Note: the PDK is modified. The flow below ran on ASAP7 with modified .lib files, in which the cells' delays, pin capacitances and power were randomly rescaled. The results are therefore not those of the original ASAP7. The other PDK files (.lef, .gds, wire RC) are unchanged.

[config.mk]
export PLATFORM = asap7
export DESIGN_NAME = jtag_master_flat
export DESIGN_NICKNAME = d
export VERILOG_FILES = /design/src/rtl/jtag_pkg.sv /design/src/rtl/jtag_master_if.sv /design/src/rtl/jtag_tck_gen.sv /design/src/rtl/jtag_master.sv /design/src/flat_wrapper.sv
export SDC_FILE = /design/constraint.sdc
export NUM_CORES = 1
export LEC_CHECK = 0
export BC_NLDM_LIB_FILES = /design/modified/asap7sc7p5t_AO_RVT_FF_nldm_211120.lib /design/modified/asap7sc7p5t_INVBUF_RVT_FF_nldm_220122.lib /design/modified/asap7sc7p5t_OA_RVT_FF_nldm_211120.lib /design/modified/asap7sc7p5t_SIMPLE_RVT_FF_nldm_211120.lib /design/modified/asap7sc7p5t_SEQ_RVT_FF_nldm_220123.lib
export BUFFER_PORTS_ARGS = -buffer_cell BUFx2_ASAP7_75t_R
export CAP_MARGIN = 20
export CORE_AREA = 1 1 16 16.2
export CORNER = BC
export DETAILED_ROUTE_END_ITERATION = 16
export DIE_AREA = 0 0 17 17.2
export GPL_TIMING_DRIVEN = 0
export SYNTH_ARGS = -nofsm -noshare
export SYNTH_HDL_FRONTEND = slang
export SYNTH_SLANG_ARGS = --single-unit
[constraint.sdc]
# times in ps, capacitances in fF
create_clock -name tclk -period 860 [get_ports tclk]
set_input_delay 86 -clock tclk [delete_from_list [all_inputs] [get_ports tclk]]
set_output_delay 86 -clock tclk [all_outputs]
set_load 2 [all_outputs]
[src/rtl/jtag_pkg.sv]
// Shared definitions for the JTAG master: op codes, IEEE 1149.1 TAP state encodings,
// sequence lengths and the TAP next-state function.
package jtag_pkg;

  typedef enum logic [1:0] {
    OP_RST  = 2'b00,
    OP_IR   = 2'b01,
    OP_DR   = 2'b10,
    OP_IDLE = 2'b11
  } op_e;

  typedef enum logic [3:0] {
    TapExit2Dr = 4'h0,
    TapExit1Dr = 4'h1,
    TapShiftDr = 4'h2,
    TapPauseDr = 4'h3,
    TapSelIr   = 4'h4,
    TapUpdDr   = 4'h5,
    TapCapDr   = 4'h6,
    TapSelDr   = 4'h7,
    TapExit2Ir = 4'h8,
    TapExit1Ir = 4'h9,
    TapShiftIr = 4'hA,
    TapPauseIr = 4'hB,
    TapRti     = 4'hC,
    TapUpdIr   = 4'hD,
    TapCapIr   = 4'hE,
    TapTlr     = 4'hF
  } tap_state_e;

  // tck counts from Run-Test/Idle to the first shift bit, and the leading tms=1 count of a reset.
  localparam int unsigned PRE_LEN_DR  = 3;
  localparam int unsigned PRE_LEN_IR  = 4;
  localparam int unsigned RST_TMS_CNT = 5;

  function automatic tap_state_e tap_next(input tap_state_e s, input logic tms);
    tap_state_e n;
    unique case (s)
      TapTlr:     n = tms ? TapTlr     : TapRti;
      TapRti:     n = tms ? TapSelDr   : TapRti;
      TapSelDr:   n = tms ? TapSelIr   : TapCapDr;
      TapCapDr:   n = tms ? TapExit1Dr : TapShiftDr;
      TapShiftDr: n = tms ? TapExit1Dr : TapShiftDr;
      TapExit1Dr: n = tms ? TapUpdDr   : TapPauseDr;
      TapPauseDr: n = tms ? TapExit2Dr : TapPauseDr;
      TapExit2Dr: n = tms ? TapUpdDr   : TapShiftDr;
      TapUpdDr:   n = tms ? TapSelDr   : TapRti;
      TapSelIr:   n = tms ? TapTlr     : TapCapIr;
      TapCapIr:   n = tms ? TapExit1Ir : TapShiftIr;
      TapShiftIr: n = tms ? TapExit1Ir : TapShiftIr;
      TapExit1Ir: n = tms ? TapUpdIr   : TapPauseIr;
      TapPauseIr: n = tms ? TapExit2Ir : TapPauseIr;
      TapExit2Ir: n = tms ? TapUpdIr   : TapShiftIr;
      TapUpdIr:   n = tms ? TapSelDr   : TapRti;
    endcase
    return n;
  endfunction

endpackage

[src/rtl/jtag_master_if.sv]
// Host command/response channel of the JTAG master. The host side is the master modport,
// the sequencer is the slave.
interface jtag_master_if #(
  parameter int unsigned MAX_LEN = 32,
  parameter int unsigned LEN_W   = 6
);

  logic               cmd_valid;
  logic               cmd_ready;
  logic [1:0]         cmd_op;
  logic [LEN_W-1:0]   cmd_len;
  logic [MAX_LEN-1:0] cmd_data;
  logic               rsp_valid;
  logic [MAX_LEN-1:0] rsp_data;
  logic               busy;

  modport master (
    output cmd_valid,
    output cmd_op,
    output cmd_len,
    output cmd_data,
    input  cmd_ready,
    input  rsp_valid,
    input  rsp_data,
    input  busy
  );

  modport slave (
    input  cmd_valid,
    input  cmd_op,
    input  cmd_len,
    input  cmd_data,
    output cmd_ready,
    output rsp_valid,
    output rsp_data,
    output busy
  );

endinterface

[src/rtl/jtag_tck_gen.sv]
// TAP clock divider: tck = tclk/2 while enabled, held low otherwise. Strobes mark the tclk
// edge on which tck falls (drive) or rises (sample).
module jtag_tck_gen (
  input  logic tclk,
  input  logic trst,
  input  logic enable,
  output logic tck_o,
  output logic drive_stb,
  output logic sample_stb
);

  logic r_tck;

  always_ff @(posedge tclk) begin
    if (trst) begin
      r_tck <= 1'b0;
    end else if (enable) begin
      r_tck <= ~r_tck;
    end else begin
      r_tck <= 1'b0;
    end
  end

  assign tck_o      = r_tck;
  assign drive_stb  = enable & r_tck & ~trst;
  assign sample_stb = enable & ~r_tck & ~trst;

endmodule

[src/rtl/jtag_master.sv]
// Command-driven JTAG sequencer: turns reset/IR/DR/idle-run commands into TMS/TDI bit
// streams, mirrors the TAP state and returns captured TDO bits.
module jtag_master
  import jtag_pkg::*;
#(
  parameter int unsigned MAX_LEN = 32,
  parameter int unsigned LEN_W   = 6
) (
  input  logic              tclk,
  input  logic              trst,
  jtag_master_if.slave      cmd_if,
  output logic              tck_o,
  output logic              tms_o,
  output logic              tdi_o,
  input  logic              tdo_i
);

  localparam int unsigned      IDX_W   = $clog2(MAX_LEN);
  localparam logic [LEN_W-1:0] LEN_MAX = LEN_W'(MAX_LEN);
  localparam logic [2:0]       RST_LAST = 3'(RST_TMS_CNT);

  typedef enum logic [2:0] {
    StInitRst,
    StIdle,
    StPre,
    StShift,
    StPost,
    StRun,
    StDone
  } state_e;

  state_e             r_state, w_state_nxt;
  logic [2:0]         r_step, w_step_nxt;
  logic [LEN_W-1:0]   r_cnt, w_cnt_nxt;
  logic [LEN_W-1:0]   r_last, w_last_nxt;
  logic [MAX_LEN-1:0] r_data, w_data_nxt;
  logic               r_tms, w_tms_nxt;
  logic               r_tdi, w_tdi_nxt;
  logic               r_is_ir, w_is_ir_nxt;
  logic               r_host, w_host_nxt;
  logic [MAX_LEN-1:0] r_rsp;
  tap_state_e         r_tap_state;

  logic               w_enable, w_drive, w_sample, w_ready, w_accept;
  logic [LEN_W-1:0]   w_scan_last;
  logic [2:0]         w_pre_last, w_pre_ones;
  op_e                w_op;

  jtag_tck_gen u_tck_gen (
    .tclk       (tclk),
    .trst       (trst),
    .enable     (w_enable),
    .tck_o      (tck_o),
    .drive_stb  (w_drive),
    .sample_stb (w_sample)
  );

  assign w_op       = op_e'(cmd_if.cmd_op);
  assign w_enable   = r_state inside {StInitRst, StPre, StShift, StPost, StRun};
  // The mirror check keeps a desynchronised sequencer from taking new work.
  assign w_ready    = (r_state inside {StIdle, StDone}) && (r_tap_state == TapRti);
  assign w_pre_last = r_is_ir ? 3'(PRE_LEN_IR - 1) : 3'(PRE_LEN_DR - 1);
  assign w_pre_ones = r_is_ir ? 3'(PRE_LEN_IR - 2) : 3'(PRE_LEN_DR - 2);

  // Scan length as a last-bit index: 0 behaves as 1, anything above MAX_LEN clamps.
  always_comb begin
    if (cmd_if.cmd_len == '0) begin
      w_scan_last = '0;
    end else if (cmd_if.cmd_len > LEN_MAX) begin
      w_scan_last = LEN_MAX - LEN_W'(1);
    end else begin
      w_scan_last = cmd_if.cmd_len - LEN_W'(1);
    end
  end

  always_ff @(posedge tclk) begin
    if (trst) begin
      r_state <= StInitRst;
      r_step  <= '0;
      r_cnt   <= '0;
      r_last  <= '0;
      r_data  <= '0;
      r_tms   <= 1'b1;
      r_tdi   <= 1'b0;
      r_is_ir <= 1'b0;
      r_host  <= 1'b0;
    end else begin
      r_state <= w_state_nxt;
      r_step  <= w_step_nxt;
      r_cnt   <= w_cnt_nxt;
      r_last  <= w_last_nxt;
      r_data  <= w_data_nxt;
      r_tms   <= w_tms_nxt;
      r_tdi   <= w_tdi_nxt;
      r_is_ir <= w_is_ir_nxt;
      r_host  <= w_host_nxt;
    end
  end

  // Each branch on w_drive ends the current tck bit and sets up tms/tdi for the next one.
  always_comb begin
    w_state_nxt = r_state;
    w_step_nxt  = r_step;
    w_cnt_nxt   = r_cnt;
    w_last_nxt  = r_last;
    w_data_nxt  = r_data;
    w_tms_nxt   = r_tms;
    w_tdi_nxt   = r_tdi;
    w_is_ir_nxt = r_is_ir;
    w_host_nxt  = r_host;
    w_accept    = 1'b0;

    unique case (r_state)
      StInitRst: begin
        if (w_drive) begin
          if (r_step == RST_LAST) begin
            w_state_nxt = r_host ? StDone : StIdle;
            w_tms_nxt   = 1'b0;
            w_host_nxt  = 1'b0;
          end else begin
            w_step_nxt = r_step + 3'd1;
            w_tms_nxt  = (r_step + 3'd1) < RST_LAST;
          end
        end
      end

      StIdle, StDone: begin
        if (r_state == StDone) begin
          w_state_nxt = StIdle;
        end
        if (cmd_if.cmd_valid && w_ready) begin
          w_accept   = 1'b1;
          w_step_nxt = '0;
          w_cnt_nxt  = '0;
          w_tdi_nxt  = 1'b0;
          w_host_nxt = 1'b0;
          unique case (w_op)
            OP_RST: begin
              w_state_nxt = StInitRst;
              w_tms_nxt   = 1'b1;
              w_host_nxt  = 1'b1;
            end
            OP_IR, OP_DR: begin
              w_state_nxt = StPre;
              w_tms_nxt   = 1'b1;
              w_is_ir_nxt = (w_op == OP_IR);
              w_last_nxt  = w_scan_last;
              w_data_nxt  = cmd_if.cmd_data;
            end
            OP_IDLE: begin
              w_state_nxt = (cmd_if.cmd_len == '0) ? StDone : StRun;
              w_tms_nxt   = 1'b0;
              w_last_nxt  = cmd_if.cmd_len - LEN_W'(1);
            end
          endcase
        end
      end

      StPre: begin
        if (w_drive) begin
          if (r_step == w_pre_last) begin
            w_state_nxt = StShift;
            w_cnt_nxt   = '0;
            w_tms_nxt   = (r_last == '0);
            w_tdi_nxt   = r_data[0];
          end else begin
            w_step_nxt = r_step + 3'd1;
            w_tms_nxt  = (r_step + 3'd1) < w_pre_ones;
          end
        end
      end

      StShift: begin
        if (w_drive) begin
          if (r_cnt == r_last) begin
            w_state_nxt = StPost;
            w_step_nxt  = '0;
            w_tms_nxt   = 1'b1;
            w_tdi_nxt   = 1'b0;
          end else begin
            w_cnt_nxt  = r_cnt + LEN_W'(1);
            w_tms_nxt  = (r_cnt + LEN_W'(1)) == r_last;
            w_data_nxt = r_data >> 1;
            w_tdi_nxt  = r_data[1];
          end
        end
      end

      StPost: begin
        if (w_drive) begin
          w_tms_nxt = 1'b0;
          if (r_step == 3'd0) begin
            w_step_nxt = 3'd1;
          end else begin
            w_state_nxt = StDone;
          end
        end
      end

      StRun: begin
        if (w_drive) begin
          if (r_cnt == r_last) begin
            w_state_nxt = StDone;
          end else begin
            w_cnt_nxt = r_cnt + LEN_W'(1);
          end
        end
      end

      default: w_state_nxt = StIdle;
    endcase
  end

  always_ff @(posedge tclk) begin
    if (trst) begin
      r_rsp <= '0;
    end else if (w_accept) begin
      r_rsp <= '0;
    end else if (w_sample && (r_state == StShift)) begin
      r_rsp[r_cnt[IDX_W-1:0]] <= tdo_i;
    end
  end

  // The TAP moves on the rising tck, using the tms value driven for that bit.
  always_ff @(posedge tclk) begin
    if (trst) begin
      r_tap_state <= TapTlr;
    end else if (w_sample) begin
      r_tap_state <= tap_next(r_tap_state, r_tms);
    end
  end

  assign tms_o            = r_tms;
  assign tdi_o            = r_tdi;
  assign cmd_if.cmd_ready = w_ready;
  assign cmd_if.busy      = ~w_ready;
  assign cmd_if.rsp_valid = (r_state == StDone);
  assign cmd_if.rsp_data  = r_rsp;

endmodule

[src/flat_wrapper.sv]
// flat-port wrapper written by rule: the top's interface ports become plain ports
module jtag_master_flat import jtag_pkg::*;
#(
  parameter int unsigned MAX_LEN = 32,
  parameter int unsigned LEN_W   = 6
)
  (tclk, trst, tck_o, tms_o, tdi_o, tdo_i, cmd_if_cmd_valid, cmd_if_cmd_op, cmd_if_cmd_len, cmd_if_cmd_data, cmd_if_cmd_ready, cmd_if_rsp_valid, cmd_if_rsp_data, cmd_if_busy);
  jtag_master_if #(.MAX_LEN(MAX_LEN), .LEN_W(LEN_W)) cmd_if_i ();
  input  logic tclk;
  input  logic trst;
  output logic tck_o;
  output logic tms_o;
  output logic tdi_o;
  input  logic tdo_i;
  input wire logic [$bits(cmd_if_i.cmd_valid)-1:0] cmd_if_cmd_valid;
  input wire logic [$bits(cmd_if_i.cmd_op)-1:0] cmd_if_cmd_op;
  input wire logic [$bits(cmd_if_i.cmd_len)-1:0] cmd_if_cmd_len;
  input wire logic [$bits(cmd_if_i.cmd_data)-1:0] cmd_if_cmd_data;
  output wire logic [$bits(cmd_if_i.cmd_ready)-1:0] cmd_if_cmd_ready;
  output wire logic [$bits(cmd_if_i.rsp_valid)-1:0] cmd_if_rsp_valid;
  output wire logic [$bits(cmd_if_i.rsp_data)-1:0] cmd_if_rsp_data;
  output wire logic [$bits(cmd_if_i.busy)-1:0] cmd_if_busy;
  assign cmd_if_i.cmd_valid = cmd_if_cmd_valid;
  assign cmd_if_i.cmd_op = cmd_if_cmd_op;
  assign cmd_if_i.cmd_len = cmd_if_cmd_len;
  assign cmd_if_i.cmd_data = cmd_if_cmd_data;
  assign cmd_if_cmd_ready = cmd_if_i.cmd_ready;
  assign cmd_if_rsp_valid = cmd_if_i.rsp_valid;
  assign cmd_if_rsp_data = cmd_if_i.rsp_data;
  assign cmd_if_busy = cmd_if_i.busy;
  jtag_master #(.MAX_LEN(MAX_LEN), .LEN_W(LEN_W)) u_core (.tclk(tclk), .trst(trst), .cmd_if(cmd_if_i), .tck_o(tck_o), .tms_o(tms_o), .tdi_o(tdi_o), .tdo_i(tdo_i));
endmodule
[asap7_excerpts/config.mk]
# Some lines of asap7/config.mk
# A value set with ?= is a default, which the design's own settings replace.
export DONT_USE_CELLS          = *x1p*_ASAP7* *xp*_ASAP7*
export DONT_USE_CELLS          += SDF* ICG*
export IO_PLACER_H             ?= M4
export IO_PLACER_V             ?= M5
export PLACE_DENSITY ?= 0.60
export MIN_ROUTING_LAYER       ?= M2
export MIN_CLK_ROUTING_LAYER   ?= M4
export MAX_ROUTING_LAYER       ?= M7
[asap7_excerpts/tech.lef]
# Some lines of asap7/lef/asap7_tech_1x_201209.lef
LAYER M2
  TYPE ROUTING ;
  DIRECTION HORIZONTAL ;
  WIDTH 0.018 ;
  PITCH 0.045 0.036 ;
END M2
LAYER M3
  TYPE ROUTING ;
  DIRECTION VERTICAL ;
  PITCH 0.036 ;
  WIDTH 0.018 ;
END M3
LAYER M4
  TYPE ROUTING ;
  DIRECTION HORIZONTAL ;
  PITCH 0.048 ;
  WIDTH 0.024 ;
END M4
LAYER M5
  TYPE ROUTING ;
  DIRECTION VERTICAL ;
  PITCH 0.048 ;
  WIDTH 0.024 ;
END M5
LAYER M6
  TYPE ROUTING ;
  DIRECTION HORIZONTAL ;
  PITCH 0.064 ;
  WIDTH 0.032 ;
END M6
LAYER M7
  TYPE ROUTING ;
  DIRECTION VERTICAL ;
  PITCH 0.064 ;
  WIDTH 0.032 ;
  TYPE ROUTING ;
  DIRECTION VERTICAL ;
END M7
# Some lines of asap7/lef/asap7sc7p5t_28_R_1x_220121a.lef
SITE asap7sc7p5t
  CLASS CORE ;
  SIZE 0.054 BY 0.270 ;
END asap7sc7p5t
[asap7_excerpts/setRC.tcl]
# Some lines of asap7/setRC.tcl
# Resistance in kohm and capacitance in fF, per um of wire. Final timing uses extracted values instead.
set_layer_rc -layer M2 -resistance 4.62311E-02 -capacitance 1.84542E-01
set_layer_rc -layer M3 -resistance 3.63251E-02 -capacitance 1.53955E-01
set_layer_rc -layer M4 -resistance 2.03083E-02 -capacitance 1.89434E-01
set_layer_rc -layer M5 -resistance 1.93005E-02 -capacitance 1.71593E-01
set_layer_rc -layer M6 -resistance 1.18619E-02 -capacitance 1.76146E-01
set_layer_rc -layer M7 -resistance 1.25311E-02 -capacitance 1.47030E-01
set_wire_rc -signal -resistance 3.23151E-02 -capacitance 1.73323E-01
set_wire_rc -clock -resistance 5.13971E-02 -capacitance 1.44549E-01
[asap7_excerpts/modified/cells.lib]
/* Modified .lib (not the original ASAP7 values) */
/* Excerpt of the modified library that the flow read. It holds, for a selection of cell families,
   the type with the most instances after synthesis (run 1). It also covers part of the worst setup
   path after synthesis (run 1). Delay tables are given for some arcs of that path, cut to the rows
   and columns near its slews and loads. Further tables are examples, with their first few index
   points only. Units and nominal conditions, the same in each file, are given once. Everything else
   is left out. */
/* /design/modified/asap7sc7p5t_AO_RVT_FF_nldm_211120.lib (modified) */
library (asap7sc7p5t_AO_RVT_FF_nldm_211120) {
  delay_model : table_lookup;
  capacitive_load_unit (1,ff);
  leakage_power_unit : "1pW";
  time_unit : "1ps";
  voltage_unit : "1V";
  input_threshold_pct_fall : 50;
  input_threshold_pct_rise : 50;
  nom_voltage : 0.77;
  output_threshold_pct_fall : 50;
  output_threshold_pct_rise : 50;
  slew_lower_threshold_pct_fall : 10;
  slew_lower_threshold_pct_rise : 10;
  slew_upper_threshold_pct_fall : 90;
  slew_upper_threshold_pct_rise : 90;
  lu_table_template (delay_template_7x7_x1) {
    variable_1 : input_net_transition;
    variable_2 : total_output_net_capacitance;
  }
  power_lut_template (power_template_7x7_x1) {
    variable_1 : input_transition_time;
    variable_2 : total_output_net_capacitance;
  }
  cell (AO21x1_ASAP7_75t_R) {
    area : 0.08748;
    leakage_power () {
      value : 223.901;
    }
    pin (Y) {
      direction : output;
      function : "(A1 * A2) + (B)";
      max_capacitance : 46.08;
      timing () {
        related_pin : "A1";
        timing_sense : positive_unate;
        timing_type : combinational;
        cell_rise (delay_template_7x7_x1) {
          index_1 ("5, 10, 20");
          index_2 ("0.72, 1.44");
          values ( \
            "14.7666, 17.4907", \
            "15.818, 18.5466", \
            "17.5589, 20.3374" \
          );
        }
      }
      internal_power () {
        related_pin : "B";
        when : "(!A1 * !A2)";
        rise_power (power_template_7x7_x1) {
          index_1 ("5, 10, 20");
          index_2 ("0.72, 1.44, 2.88");
          values ( \
            "0.100896, 0.105643, 0.109759", \
            "0.0960514, 0.0999572, 0.104218", \
            "0.0932148, 0.0967553, 0.101255" \
          );
        }
      }
    }
    pin (A1) {
      direction : input;
      capacitance : 0.570407;
      rise_capacitance : 0.570407;
      fall_capacitance : 0.562669;
    }
    pin (A2) {
      direction : input;
      capacitance : 0.583439;
      rise_capacitance : 0.583439;
      fall_capacitance : 0.583281;
    }
    pin (B) {
      direction : input;
      capacitance : 0.583706;
      rise_capacitance : 0.576673;
      fall_capacitance : 0.583706;
    }
  }
}
/* /design/modified/asap7sc7p5t_INVBUF_RVT_FF_nldm_220122.lib (modified) */
library (asap7sc7p5t_INVBUF_RVT_FF_nldm_211120) {
  lu_table_template (delay_template_7x7_x1) {
    variable_1 : input_net_transition;
    variable_2 : total_output_net_capacitance;
  }
  cell (BUFx2_ASAP7_75t_R) {
    area : 0.0729;
    leakage_power () {
      value : 201.79;
    }
    pin (Y) {
      direction : output;
      function : "A";
      max_capacitance : 92.16;
      timing () {
        related_pin : "A";
        timing_sense : positive_unate;
        timing_type : combinational;
        cell_rise (delay_template_7x7_x1) {
          index_1 ("5, 10, 20");
          index_2 ("1.44, 2.88");
          values ( \
            "14.5013, 17.1148", \
            "16.2437, 18.8505", \
            "19.3317, 21.9222" \
          );
        }
      }
    }
    pin (A) {
      direction : input;
      capacitance : 0.507797;
      rise_capacitance : 0.507797;
      fall_capacitance : 0.507501;
    }
  }
  cell (BUFx3_ASAP7_75t_R) {
    area : 0.08748;
    pin (Y) {
      direction : output;
      function : "A";
      max_capacitance : 92.16;
      timing () {
        related_pin : "A";
        timing_sense : positive_unate;
        timing_type : combinational;
        cell_fall (delay_template_7x7_x1) {
          index_1 ("10, 20, 40");
          index_2 ("5.76, 11.52");
          values ( \
            "20.4648, 25.8883", \
            "23.9515, 29.3895", \
            "29.4123, 34.9573" \
          );
        }
      }
    }
    pin (A) {
      direction : input;
      capacitance : 0.610291;
      rise_capacitance : 0.610162;
      fall_capacitance : 0.610291;
    }
  }
  cell (INVx1_ASAP7_75t_R) {
    area : 0.04374;
    leakage_power () {
      value : 81.8667;
    }
    pin (Y) {
      direction : output;
      function : "!A";
      max_capacitance : 46.08;
      timing () {
        related_pin : "A";
        timing_sense : negative_unate;
        timing_type : combinational;
        cell_fall (delay_template_7x7_x1) {
          index_1 ("5, 10, 20");
          index_2 ("0.72, 1.44, 2.88, 5.76");
          values ( \
            "6.33631, 8.61137, 13.1346, 22.1389", \
            "7.97908, 10.7146, 15.3491, 24.2657", \
            "10.0459, 13.7163, 19.3845, 28.6864" \
          );
        }
      }
    }
    pin (A) {
      direction : input;
      capacitance : 0.629019;
      rise_capacitance : 0.628984;
      fall_capacitance : 0.629019;
    }
  }
}
/* /design/modified/asap7sc7p5t_OA_RVT_FF_nldm_211120.lib (modified) */
library (asap7sc7p5t_OA_RVT_FF_nldm_211120) {
  lu_table_template (delay_template_7x7_x1) {
    variable_1 : input_net_transition;
    variable_2 : total_output_net_capacitance;
  }
  power_lut_template (power_template_7x7_x1) {
    variable_1 : input_transition_time;
    variable_2 : total_output_net_capacitance;
  }
  cell (OA211x2_ASAP7_75t_R) {
    area : 0.11664;
    leakage_power () {
      value : 179.088;
    }
    pin (Y) {
      direction : output;
      function : "(A1 * B * C) + (A2 * B * C)";
      max_capacitance : 92.16;
      timing () {
        related_pin : "A1";
        timing_sense : positive_unate;
        timing_type : combinational;
        cell_rise (delay_template_7x7_x1) {
          index_1 ("5, 10");
          index_2 ("1.44, 2.88");
          values ( \
            "17.8103, 20.464", \
            "19.1164, 21.6821" \
          );
        }
      }
      internal_power () {
        related_pin : "C";
        when : "(!A1 * A2 * B)";
        rise_power (power_template_7x7_x1) {
          index_1 ("5, 10");
          index_2 ("1.44, 2.88, 5.76");
          values ( \
            "0.162054, 0.16629, 0.17281", \
            "0.160551, 0.164644, 0.171221" \
          );
        }
      }
    }
    pin (A1) {
      direction : input;
      capacitance : 0.432933;
      rise_capacitance : 0.429311;
      fall_capacitance : 0.432933;
    }
    pin (A2) {
      direction : input;
      capacitance : 0.456335;
      rise_capacitance : 0.456054;
      fall_capacitance : 0.456335;
    }
    pin (B) {
      direction : input;
      capacitance : 0.349614;
      rise_capacitance : 0.349614;
      fall_capacitance : 0.344233;
    }
    pin (C) {
      direction : input;
      capacitance : 0.357809;
      rise_capacitance : 0.357809;
      fall_capacitance : 0.351314;
    }
  }
}
/* /design/modified/asap7sc7p5t_SIMPLE_RVT_FF_nldm_211120.lib (modified) */
library (asap7sc7p5t_SIMPLE_RVT_FF_nldm_250407) {
  lu_table_template (delay_template_7x7) {
    variable_1 : input_net_transition;
    variable_2 : total_output_net_capacitance;
  }
  cell (AND3x1_ASAP7_75t_R) {
    area : 0.08748;
    cell_leakage_power : 152.823;
    leakage_power () {
      value : 152.823;
    }
    pin (Y) {
      direction : output;
      function : "(A * B * C)";
      max_capacitance : 46.08;
    }
    pin (A) {
      direction : input;
      capacitance : 0.463859;
      rise_capacitance : 0.46322;
      fall_capacitance : 0.463859;
    }
    pin (B) {
      direction : input;
      capacitance : 0.434837;
      rise_capacitance : 0.434837;
      fall_capacitance : 0.426906;
    }
    pin (C) {
      direction : input;
      capacitance : 0.458246;
      rise_capacitance : 0.458246;
      fall_capacitance : 0.449769;
    }
  }
  cell (AND4x1_ASAP7_75t_R) {
    area : 0.10206;
    pin (Y) {
      direction : output;
      function : "(A * B * C * D)";
      max_capacitance : 46.08;
      timing () {
        related_pin : "C";
        timing_sense : positive_unate;
        timing_type : combinational;
        cell_rise (delay_template_7x7) {
          index_1 ("20, 40, 80, 160");
          index_2 ("0.72, 1.44");
          values ( \
            "32.0805, 36.0272", \
            "35.0926, 39.1658", \
            "39.881, 44.044", \
            "47.0988, 51.4732" \
          );
        }
      }
    }
    pin (A) {
      direction : input;
      capacitance : 0.466889;
      rise_capacitance : 0.466035;
      fall_capacitance : 0.466889;
    }
    pin (B) {
      direction : input;
      capacitance : 0.43584;
      rise_capacitance : 0.43584;
      fall_capacitance : 0.428354;
    }
    pin (C) {
      direction : input;
      capacitance : 0.434599;
      rise_capacitance : 0.434599;
      fall_capacitance : 0.426449;
    }
    pin (D) {
      direction : input;
      capacitance : 0.44734;
      rise_capacitance : 0.44734;
      fall_capacitance : 0.438672;
    }
  }
  cell (NAND2x1_ASAP7_75t_R) {
    area : 0.08748;
    cell_leakage_power : 214.687;
    leakage_power () {
      value : 214.687;
    }
    pin (Y) {
      direction : output;
      function : "(!A) + (!B)";
      max_capacitance : 46.08;
    }
    pin (A) {
      direction : input;
      capacitance : 1.15451;
      rise_capacitance : 1.15451;
      fall_capacitance : 1.11848;
    }
    pin (B) {
      direction : input;
      capacitance : 1.15619;
      rise_capacitance : 1.15447;
      fall_capacitance : 1.15619;
    }
  }
  cell (NAND2x2_ASAP7_75t_R) {
    area : 0.1458;
    pin (Y) {
      direction : output;
      function : "(!A) + (!B)";
      max_capacitance : 92.16;
      timing () {
        related_pin : "B";
        timing_sense : negative_unate;
        timing_type : combinational;
        cell_fall (delay_template_7x7) {
          index_1 ("10, 20, 40, 80");
          index_2 ("5.76, 11.52, 23.04");
          values ( \
            "19.5292, 29.7747, 50.128", \
            "24.3323, 35.1102, 55.5126", \
            "30.5894, 44.4709, 66.2623", \
            "37.9296, 56.4192, 84.733" \
          );
        }
      }
    }
    pin (A) {
      direction : input;
      capacitance : 2.24603;
      rise_capacitance : 2.24603;
      fall_capacitance : 2.17872;
    }
    pin (B) {
      direction : input;
      capacitance : 2.37728;
      rise_capacitance : 2.37321;
      fall_capacitance : 2.37728;
    }
  }
  cell (NOR2x1_ASAP7_75t_R) {
    area : 0.08748;
    cell_leakage_power : 97.2505;
    leakage_power () {
      value : 97.2505;
    }
    pin (Y) {
      direction : output;
      function : "(!A * !B)";
      max_capacitance : 46.08;
      timing () {
        related_pin : "A";
        timing_sense : negative_unate;
        timing_type : combinational;
        cell_rise (delay_template_7x7) {
          index_1 ("10, 20, 40");
          index_2 ("2.88, 5.76, 11.52");
          values ( \
            "15.3472, 23.5757, 39.9441", \
            "17.9949, 26.3003, 42.7074", \
            "21.8759, 31.332, 48.041" \
          );
        }
      }
    }
    pin (A) {
      direction : input;
      capacitance : 1.00228;
      rise_capacitance : 0.96853;
      fall_capacitance : 1.00228;
    }
    pin (B) {
      direction : input;
      capacitance : 1.01585;
      rise_capacitance : 1.01585;
      fall_capacitance : 1.01405;
    }
  }
  cell (OR3x1_ASAP7_75t_R) {
    area : 0.08748;
    cell_leakage_power : 139.789;
    leakage_power () {
      value : 139.789;
    }
    pin (Y) {
      direction : output;
      function : "(A) + (B) + (C)";
      max_capacitance : 46.08;
      timing () {
        related_pin : "A";
        timing_sense : positive_unate;
        timing_type : combinational;
        cell_rise (delay_template_7x7) {
          index_1 ("5, 10, 20");
          index_2 ("0.72, 1.44, 2.88");
          values ( \
            "10.385, 12.5487, 16.6044", \
            "11.8479, 14.0144, 18.0779", \
            "13.8461, 16.0439, 20.163" \
          );
        }
      }
    }
    pin (A) {
      direction : input;
      capacitance : 0.496808;
      rise_capacitance : 0.496808;
      fall_capacitance : 0.495875;
    }
    pin (B) {
      direction : input;
      capacitance : 0.466022;
      rise_capacitance : 0.45711;
      fall_capacitance : 0.466022;
    }
    pin (C) {
      direction : input;
      capacitance : 0.491164;
      rise_capacitance : 0.481204;
      fall_capacitance : 0.491164;
    }
  }
  cell (XNOR2x2_ASAP7_75t_R) {
    area : 0.16038;
    cell_leakage_power : 328.797;
    leakage_power () {
      value : 328.797;
    }
    pin (Y) {
      direction : output;
      function : "(A * B) + (!A * !B)";
      max_capacitance : 92.16;
      timing () {
        related_pin : "A";
        timing_sense : non_unate;
        timing_type : combinational;
        cell_rise (delay_template_7x7) {
          index_1 ("5, 10");
          index_2 ("1.44, 2.88, 5.76");
          values ( \
            "26.5412, 29.4435, 34.6541", \
            "28.0201, 30.9293, 36.1347" \
          );
        }
      }
    }
    pin (A) {
      direction : input;
      capacitance : 1.09306;
      rise_capacitance : 1.08659;
      fall_capacitance : 1.09306;
    }
    pin (B) {
      direction : input;
      capacitance : 1.02448;
      rise_capacitance : 1.02448;
      fall_capacitance : 0.927399;
    }
  }
}
/* /design/modified/asap7sc7p5t_SEQ_RVT_FF_nldm_220123.lib (modified) */
library (asap7sc7p5t_SEQ_RVT_FF_nldm_220123) {
  lu_table_template (delay_template_7x7) {
    variable_1 : input_net_transition;
    variable_2 : total_output_net_capacitance;
  }
  power_lut_template (passive_power_template_7x1) {
    variable_1 : input_transition_time;
  }
  cell (DFFHQNx1_ASAP7_75t_R) {
    area : 0.2916;
    leakage_power () {
      value : 301.396;
    }
    pin (QN) {
      direction : output;
      function : "IQN";
      max_capacitance : 46.08;
      timing () {
        related_pin : "CLK";
        timing_sense : non_unate;
        timing_type : rising_edge;
        cell_fall (delay_template_7x7) {
          index_1 ("5, 10");
          index_2 ("0.72, 1.44");
          values ( \
            "57.0312, 63.3465", \
            "59.7304, 66.0513" \
          );
        }
      }
    }
    pin (CLK) {
      direction : input;
      capacitance : 0.52201;
      rise_capacitance : 0.517449;
      fall_capacitance : 0.52201;
      internal_power () {
        when : "(!D * !QN)";
        fall_power (passive_power_template_7x1) {
          index_1 ("5, 10");
          values ( \
            "0.70074, 0.695084" \
          );
        }
      }
    }
    pin (D) {
      direction : input;
      capacitance : 0.62135;
      rise_capacitance : 0.62135;
      fall_capacitance : 0.619256;
    }
    ff (IQN,IQNN) {
      clocked_on : "CLK";
      next_state : "!D";
    }
  }
}
The following results are with the modified .lib, not the original.
# == After elaboration in Yosys (flattened, before gate mapping) ==
# Index checks and enable logic that the tools add are counted.
# op_classes
n_addsub,3
n_lt_le_gt_ge,5
eq_ne,47
n_mux,81
reduce_logical,36
n_bitwise,8
# ops
cell,count
2-to-1 mux 32 bit,4
2-to-1 mux 3 bit,26
one-hot mux 32 bit (2 select lines),1
one-hot mux 4 bit (12 select lines),1
2-to-1 mux 6 bit,7
bitwise mux 32 bit,1
equality test 4 bit (second input constant),8
!= test 2 bit (second input constant),14
2-to-1 mux 1 bit,22
one-hot mux 3 bit (6 select lines),1
one-hot mux 6 bit (3 select lines),1
equality test 4 x 3 -> 1 bit (second input constant),4
2-to-1 mux 2 bit,8
one-hot mux 3 bit (5 select lines),1
OR reduction 2 bit,7
equality test 3 bit (second input constant),4
equality test 6 bit,2
zero test 6 bit,2
one-hot mux 6 bit (2 select lines),1
AND reduction 6 bit,2
AND reduction 11 bit,1
AND reduction 10 bit,1
AND reduction 5 bit,2
nonzero test 5 bit,2
34 further kinds,57
# word_totals
register_bits,91
inputBits,44

# == Depth between registers and ports, before layout ==
# Gate-level depths: netlist (run 1).
# depth
word_depth,7
depth_mapped,11

# == By module ==
# Synthesis (run 1) repeated with hierarchy kept, for this count alone.
# hier_totals
cells_unflattened,649
area_unflattened_um2,81.444
# by_module_without_submodules
mod,cells_each,seq_area_each_um2,instances,area_per_inst_um2
jtag_master,643,26.244,1,80.598
jtag_tck_gen,6,0.292,1,0.846

# == Worst setup path after synthesis (run 1) ==
# No wires, ideal clock.
# synth_path
kind,reg2out
start,reg u_core.r_state[2]
end,out cmd_if_busy
t_required_ps,774.0
path_stages_with_launch,8
arrival_ps,240.9
path_slack_ps,533.1
cell_sequence,DFFHQNx1 BUFx3 NOR2x1 NAND2x2 NAND2x1 AND4x1 BUFx2 INVx1
# synth_between
elab_chain_cells,4
# synth_lines
element,line,source
"start, declared",jtag_master.sv:32,"state_e r_state, w_state_nxt;"
"start signal, assigned",jtag_master.sv:78,r_state <= StInitRst;
"start signal, assigned",jtag_master.sv:88,r_state <= w_state_nxt;
equality test 3 x 1 -> 1 bit / equality test 3 bit (equally long branches),jtag_master.sv:61,"assign w_ready = (r_state inside {StIdle, StDone}) && (r_tap_state == TapRti);"
nonzero test 2 bit (*),jtag_master.sv:61,
logical AND 1 bit (*),jtag_master.sv:61,
net cmd_if_cmd_ready,flat_wrapper.sv:19,output wire logic [$bits(cmd_if_i.cmd_ready)-1:0] cmd_if_cmd_ready;
NOT 1 bit (*),jtag_master.sv:236,assign cmd_if.busy = ~w_ready;
"end, declared",flat_wrapper.sv:22,output wire logic [$bits(cmd_if_i.busy)-1:0] cmd_if_busy;
# The timed path passes the listed nets; every way through them passes the cells marked *.

# == Worst setup path after layout (run 1) ==
# layout_path
start,reg u_core.r_state[1]
end,out cmd_if_busy
# layout_between
elab_chain_cells,4
# layout_lines
element,line
equality test 3 x 1 -> 1 bit / equality test 3 bit (equally long branches),jtag_master.sv:61
nonzero test 2 bit (*),jtag_master.sv:61
logical AND 1 bit (*),jtag_master.sv:61
NOT 1 bit (*),jtag_master.sv:236
# Every way passes the cells marked *; elsewhere a longest branch is shown, timed or not.

# == Cells and area after synthesis (run 1), for the excerpt's cell types ==
# synth_cell_usage
cell_type,count,area_um2
DFFHQNx1,91,26.536
BUFx2,72,5.249
AO21x1,71,6.211
NAND2x1,67,5.861
INVx1,62,2.712
OA211x2,61,7.115
NOR2x1,46,4.024
OR3x1,41,3.587
AND3x1,36,3.149
AND4x1,13,1.327
BUFx3,9,0.787
XNOR2x2,7,1.123
NAND2x2,1,0.146
other types (29),152,19.843
all cells,729,87.670

# == Cell delays on the worst setup path before layout (run 1) ==
# No wires, ideal clock.
# synth_launch
kind,reg2out
launch_clk_at_ps,0.0
# synth_arcs
cell_type,pins,edge_in_out,input_slew_ps,load_cap_fF,cell_delay_ps,out_arrival_ps
DFFHQNx1,CLK to QN,rise to fall,0.0,1.24,58.9,58.9
BUFx3,A to Y,fall to fall,28.5,5.99,26.5,85.4
NOR2x1,A to Y,fall to rise,15.5,3.26,17.9,103.3
NAND2x2,B to Y,rise to fall,34.6,6.74,31.1,134.4
NAND2x1,A to Y,fall to rise,41.9,2.16,39.3,173.7
AND4x1,C to Y,rise to rise,44.6,0.51,34.4,208.1
BUFx2,A to Y,rise to rise,13.3,2.63,19.4,227.5
INVx1,A to Y,rise to fall,12.5,2.00,13.4,240.9
# synth_capture
arrival_ps,240.9
t_required_ps,774.0
path_slack_ps,533.1

The following results are with the modified .lib, not the original.
==> summary.txt, run 1 <==
max_slew headroom: 0.745
Max IR drop VDD: 714 uV
actual slew at the worst max-slew pin: 81.6 ps
Seq pwr share: 0.573
switching power: 0.0759 mW
Int Power: 0.195 mW
core area: 226 sq um
starting density of the core: 0.388
Hold Crit Start: cmd_if_cmd_op[1]
port buffer count: 81
clk slew on worst S/H paths: 25 ps
Critical Path Sink: cmd_if_busy
Root Driver: BUFx4
CTS tree: done
Worst Skew: 4.57 ps
Yosys cell types: 42
Fin Setup TNS: 0 ps
cell area after synthesis: 87.7 sq um
CP endpoint kind: primary output
RR Endpoint: u_core.r_data[31]
r2r startpoint: u_core.r_last[2]
number of buffers created by CTS: 9
first-pass GRT wire length: 2.83 mm
fin. max-slew vios: 0
Post-Synthesis Cells: 729
kind of critical path: flop to primary output
Synth top area share: 0.303
combinational share of power: 0.093
area occupied by registers: 26.5 sq um
CP Max Fanout: 10
largest net degree at the start of global routing: 16
htree depth: 3
vias post-DR: 6347
gr usage total: 0.0745
global route overflow: 0
setup bufs post-CTS: 0
post-synth top area cell: DFFHQNx1
Synth Register Bits: 91
most used cell, CP: BUFx2
max-cap viol count: 0
clk sinks: 91
worst r2r path cells: 8
full die area: 292 sq um
Startpoint Class: flop
final worst path period share: 0.498
nets@finish: 865
final hold vios: 0
CP max-delay cell: DFFHQNx1
cell family with most CP delay: simple AND/OR/NAND/NOR gates
sequential area share after synthesis: 0.303
critical-path cell list: NOR2x1 > NAND2x2 > NAND2x1 > AND4x1 > BUFx2 > INVx1 > BUFx2
clock power share: 0.333
Multi-input gate area: 46.8 sq um
pwr dens: 2730 nW/um^2
fin area: 99.1 sq um
Die W: 17 um
post-detail-place hpwl: 1.33 mm
vias per inst: 6.77
vias in the first global route: 5745
RSZ-0062 raised after global routing: false
# hold bufs at CTS: 0
Residual DRC: 0
Pre-Repair DR Iteration Count: 4
final wirelength: 1.79 mm
share of layout cells above drive strength 1: 0.401
R2R Setup Slk: 522 ps
Layout area overhead: 13.1%
WP data required: 774 ps
status: completed
Final setup viols: 0
fmax: 2340 MHz
dominant synthesized flop cell: DFFHQNx1
fillcell total: 1207
clk buf depth: 2
Setup crit start: u_core.r_state[1]
Worst Path Buf+Inv: 3
drt wl/cell: 1.91 um
number of inserted diodes: 0
die height: 17.2 um
num ports: 82
Rows: 56
largest cells by area after synthesis: DFFHQNx1 (30%), OA211x2 (8.1%), AO21x1 (7.1%)
Final min period: 428 ps
slowest stage delay, CP: 90 ps
DRT iter0 DRCs: 135
Clock Latency Late Sink: 57 ps
leak pwr: 158 nW
GP Congestion: 0.576
Post-DRT Antenna Nets: 0
CP Depth: 7
Yosys Warn Count: 1
Critical Path AT: 342 ps
share of flip-flops with an asynchronous set or reset: 0
syn_area_per_cell: 0.120 sq um
dpl cell area: 96.8 sq um
sw frac: 0.281
# resized after CTS: 0
Mapped Nets: 773
Hold WC Path Type: input pin to flop
state kept, by name, indices dropped and copies added, names as in the netlist:
register and flops:
u_core.tms_o 1, u_core.r_tap_state 4, u_core.r_step 3, u_core.r_state 3, u_core.tdi_o 1, u_core.cmd_if.rsp_data 32, u_core.r_cnt 6, u_core.r_data 32
u_core.r_host 1, u_core.r_is_ir 1, u_core.u_tck_gen.tck_o 1, u_core.r_last 6
power by group through the flow:
stage	clock, mW	combinational [mW]	sequential, mW
floorplan	0	0.0184	0.161
global placement	0	0.0253	0.161
finish	0.0902	0.0253	0.155
CTS	0.0924	0.0254	0.155
detailed placement	0	0.0253	0.161
global route	0.0965	0.0267	0.155
through the flow:
stage / instances / setup slack [ps] / hold WS, ps / total power, mW / utilization
after floorplan: 729 / 533 / 66.4 / 0.180 / -
after global placement: 922 / 496 / 68.7 / 0.187 / 0.428
after detailed placement: 922 / 500 / 68.9 / 0.187 / 0.428
after CTS: 938 / 428 / 44.4 / 0.273 / 0.438
after global routing: 938 / 416 / 44.9 / 0.278 / 0.438
final: 938 / 432 / 46.6 / 0.271 / 0.438
cells in the mapped netlist, types with 5 or more instances:
cell type,count
BUFx3,9
OA21x2,14
OR2x2,8
XNOR2x2,7
OA211x2,61
BUFx6f,29
AO32x1,6
OR3x1,41
AND4x1,13
OAI21x1,19
NOR2x1,46
BUFx2,72
AO221x1,5
AND3x1,36
AOI21x1,8
OR4x1,7
DFFHQNx1,91
AO21x1,71
INVx1,62
NAND3x1,6
AND2x2,15
NAND2x1,67
cell type report:
cell class | instances | share of cell area
Tap cell | 112 | 0.0329
Buffer | 115 | 0.115
Clock buffer | 13 | 0.0179
Sequential cell | 91 | 0.268
Inverter | 64 | 0.0288
Multi-Input combinational cell | 459 | 0.473
Clock inverter | 3 | 0.00515
Timing Repair Buffer | 81 | 0.0596
worst reg2reg max path, stage by stage, from the launching register on:
cell and delay (ps):
DFFHQNx1 86, XNOR2x2 39, AND4x2 45, AO211x2 35, AO221x2 34, BUFx12f 20, BUFx2 28, NAND2x1 18
AOI21x1 12
metal layers:
metal | routed length (um) | share of wire | track usage | vias to the layer above
M6 | 0 | 0 | 0 | 0
M1 | - | - | - | 2637
M3 | 828 | 0.46 | 0.139 | 285
M4 | 133 | 0.074 | 0.0170 | 60
M2 | 767 | 0.43 | 0.186 | 3365
M5 | 59 | 0.033 | 0.0241 | 0
M7 | 0 | 0 | 0 | -
how the worst min path moves through the flow:
stage                                            end  slack [ps]  depth (start not counted)
after global routing                  u_core.r_is_ir          45                          3
after floorplan           u_core.cmd_if.rsp_data[28]          66                          2
after CTS                             u_core.r_is_ir          44                          3
final                                 u_core.r_is_ir          47                          3
after global placement    u_core.cmd_if.rsp_data[26]          69                          2
after detailed placement  u_core.cmd_if.rsp_data[28]          69                          2
cell usage in the layout (no fill, tap or decap), types with 9 or more instances in the layout:
cell,instances
NAND2x1,67
NOR2x1,46
BUFx3,9
AND3x1,36
OA211x2,61
BUFx4,10
BUFx6f,29
AO21x1,71
AND2x2,15
INVx1,62
OAI21x1,19
OA21x2,14
OR3x1,41
DFFHQNx1,91
AND4x1,13
BUFx2,153
cell families after synthesis:
kind of cell | Yosys count | synth area share
compound gates | 199 | 0.251
flops | 91 | 0.303
xor+xnor | 12 | 0.0221
buf+inv | 179 | 0.163
simple gates | 248 | 0.261
Power figures use the tool's default switching activity.
==> inputs of run 2 (changes only) <==
ABC_AREA = 1   (was not set)
CORE_AREA = 1 1 16.4 16.6   (was 1 1 16 16.2)
DIE_AREA = 0 0 17.4 17.6   (was 0 0 17 17.2)
clock period = 350 ps   (was 860 ps; I/O delays follow)
The following results are with the modified .lib, not the original.
==> run 2 against run 1 <==
  * Wire length rose by 2.3%
  * Setup slack got worse by 410 ps
  * Flip-flop and latch count did not move
  * Final area rose by 7.2%
  * Sequential power rose to 2.5 times the previous value
==> summary.txt, run 2 <==
status: completed (unchanged)
fillcell total: 1364 (was 1207)
most frequent cells in the layout: NOR2x1 (185), INVx1 (154), BUFx2 (143), OAI21x1 (118), DFFHQNx1 (91) (was BUFx2 (153), DFFHQNx1 (91), AO21x1 (71), NAND2x1 (67), INVx1 (62))
RSZ-0062 raised after global routing: false (unchanged)
Residual DRC: 0 (unchanged)
final wirelength: 1.83 mm (was 1.79 mm)
share of layout cells above drive strength 1: 0.235 (was 0.401)
sequential area share after synthesis: 0.286 (was 0.303)
die height: 17.6 um (was 17.2 um)
Max IR drop VDD: 2220 uV (was 714 uV)
Synth top area share: 0.286 (was 0.303)
routed wl M3: 921 um (was 828 um)
Worst Skew: 4.29 ps (was 4.57 ps)
largest family of logic cells by synthesized area: simple AND/OR/NAND/NOR gates (unchanged)
Final min period: 330 ps
Die W: 17.4 um (was 17 um)
Post-synth top cells: NOR2x1 (185), INVx1 (154), OAI21x1 (118) (was DFFHQNx1 (91), BUFx2 (72), AO21x1 (71))
port buffer count: 80 (was 81)
max-cap viol count: 0 (unchanged)
clock power share: 0.311 (was 0.333)
GP Congestion: 0.563 (was 0.576)
largest cells by area after synthesis: DFFHQNx1 (29%), NOR2x1 (17%), OAI21x1 (15%) (was DFFHQNx1 (30%), OA211x2 (8.1%), AO21x1 (7.1%))
Critical Path AT: 373 ps (was 342 ps)
vias post-DR: 6663 (was 6347)
max_slew headroom: 0.581 (was 0.745)
CP max-delay cell: DFFHQNx1 (unchanged)
most common cell after layout, fill and taps aside: NOR2x1 (was BUFx2)
final worst path period share: 0.944
htree depth: 3 (unchanged)
CP endpoint kind: flop (was primary output)
vias in the first global route: 6390 (was 5745)
drt wl/cell: 1.70 um (was 1.91 um)
post-synth top area cell: DFFHQNx1 (unchanged)
Post-Synthesis Cells: 836 (was 729)
Yosys Warn Count: 1 (unchanged)
CP Max Fanout: 10 (unchanged)
clk sinks: 91 (unchanged)
num ports: 82 (unchanged)
core area: 236 sq um (was 226 sq um)
Seq pwr share: 0.544 (was 0.573)
largest net degree at the start of global routing: 16 (unchanged)
Layout area overhead: 14.7% (was 13.1%)
pwr dens: 6700 nW/um^2 (was 2730 nW/um^2)
M4 routed WL: 121 um (was 133 um)
cell family with most CP delay: buffers and inverters (was simple AND/OR/NAND/NOR gates)
global route overflow: 0 (unchanged)
Util after Layout: 0.450 (was 0.438)
Total Power: 0.712 mW (was 0.271 mW)
cell with the most instances after synthesis: NOR2x1 (was DFFHQNx1)
full die area: 306 sq um (was 292 sq um)
syn_area_per_cell: 0.111 sq um (was 0.120 sq um)
final non-filler cell total: 1076 (was 938)
combinational share of power: 0.145 (was 0.093)
CTS tree: done (unchanged)
Placement Setup Slack: 20.4 ps (was 500 ps)
actual slew at the worst max-slew pin: 134 ps (was 81.6 ps)
Clock Latency Late Sink: 57 ps (about the same)
post-synthesis compound-gate area fraction: 0.264 (was 0.251)
Worst Path Buf+Inv: 5 (was 3)
gr usage total: 0.0753 (was 0.0745)
vias per inst: 6.19 (was 6.77)
Int Power: 0.492 mW (was 0.195 mW)
kind of critical path: flop to flop (was flop to primary output)
Synth Register Bits: 91 (unchanged)
Final setup viols: 0 (unchanged)
switching power: 0.221 mW (was 0.0759 mW)
dominant synthesized flop cell: DFFHQNx1 (unchanged)
post-synthesis simple-gate area fraction: 0.318 (was 0.261)
Startpoint Class: flop (unchanged)
Pre-Repair DR Iteration Count: 3 (was 4)
post-route setup slack: 19.7 ps (was 432 ps)
share of flip-flops with an asynchronous set or reset: 0 (unchanged)
cell area after synthesis: 92.7 sq um (was 87.7 sq um)
Post-DRT Antenna Nets: 0 (unchanged)
Hold WC Path Type: input pin to flop (unchanged)
fin area: 106 sq um (was 99.1 sq um)
starting density of the core: 0.393 (was 0.388)
final hold vios: 0 (unchanged)
Yosys cell types: 32 (was 42)
slowest stage delay, CP: 71 ps (was 90 ps)
leak pwr: 138 nW (was 158 nW)
fin. max-slew vios: 0 (unchanged)
wl on M2: 754 um (was 767 um)
post-detail-place hpwl: 1.41 mm (was 1.33 mm)
Mapped Nets: 880 (was 773)
cell total after placement: 1030 (was 922)
Rows: 57 (was 56)
number of inserted diodes: 0 (unchanged)
WP data required: 393 ps (was 774 ps)
number of buffers created by CTS: 9 (unchanged)
Fin Setup TNS: 0 ps (unchanged)
critical-path cell list: BUFx6f > INVx5 > NOR2x2 > INVx2 > NOR2x1 > OAI21x1 > NOR3x2 > INVx3 > OAI21x1 > OAI21x1 > BUFx6f > NOR2x1 > NOR2x1 (was NOR2x1 > NAND2x2 > NAND2x1 > AND4x1 > BUFx2 > INVx1 > BUFx2)
hold slack: 1.99 ps (was 46.6 ps)
clk slew on worst S/H paths: 26 ps (was 25 ps)
sw frac: 0.310 (was 0.281)
nets@finish: 1001 (was 865)
adder-cell share of the synthesized area: 0 (unchanged)
# resized after CTS: 0 (unchanged)
first-pass GRT wire length: 3.03 mm (was 2.83 mm)
Root Driver: BUFx4 (unchanged)
dpl cell area: 102 sq um (was 96.8 sq um)
fmax: 3030 MHz
clk buf depth: 2 (unchanged)
DRT iter0 DRCs: 91 (was 135)
post-synthesis xor/xnor area fraction: 0.0138 (was 0.0221)
run 2: cell types whose count changed after synthesis, moves of 14 or more:
cell,delta
AOI21x1,+14
BUFx2,-39
BUFx6f,-24
INVx1,+92
NAND2x1,-58
NOR2x1,+139
OA211x2,-59
OAI21x1,+99
OR3x1,-36
run 2: path summary, 6_finish.rpt:
kind,startpoint,end,slack (ps),depth (start not counted)
worst max-delay path,u_core.r_state[2],u_core.r_data[19],20,13
worst min-delay path,cmd_if_cmd_data[2],u_core.r_data[2],2,4
worst max register to register,u_core.r_state[2],u_core.r_data[19],20,13
worst min register to register,u_core.r_data[0],u_core.tdi_o,68,2
run 2: area by class of cell:
type,count,area (sq um),share of cell area
clock buffers,12,1.68,0.0158
inverters,165,7.48,0.0704
well taps,114,3.32,0.0313
clock inverters,4,0.569,0.00535
repair buffers,110,8.02,0.0754
multi-input cells,538,55.2,0.519
plain buffers,42,3.48,0.0328
flip-flops and latches,91,26.5,0.250
run 2: kinds of logic after synthesis:
logic type	after synthesis
buffers and inverters	207
AO/OA/AOI/OAI	223
XOR/XNOR	8
AND/OR/NAND/NOR	307
flip-flops	91
run 2: tightest hold or removal path: stages:
cell and delay [ps]:
BUFx2 12, AO21x1 17, NOR2x1 9, NOR2x1 9
run 2: power by group through the flow:
stage | combinational, mW | sequential (mW) | clock (mW)
floorplan | 0.0816 | 0.402 | 0
global placement | 0.0990 | 0.403 | 0
detailed placement | 0.0991 | 0.403 | 0
CTS | 0.102 | 0.388 | 0.226
global route | 0.110 | 0.388 | 0.238
finish | 0.103 | 0.388 | 0.221
run 2: timing repair:
item / in CTS / in global routing
hold buffers: 18 / 12
setup buffers: 0 / 0
hold endpoints to repair: 20 / 12
run 2: metal layers:
layer  up-vias  share of wire  track usage
M1        2891              -            -
M2        3511           0.41        0.167
M3         220           0.50        0.158
M4          41          0.066       0.0265
M5           0          0.017       0.0132
M6           0              0            0
M7           -              0            0
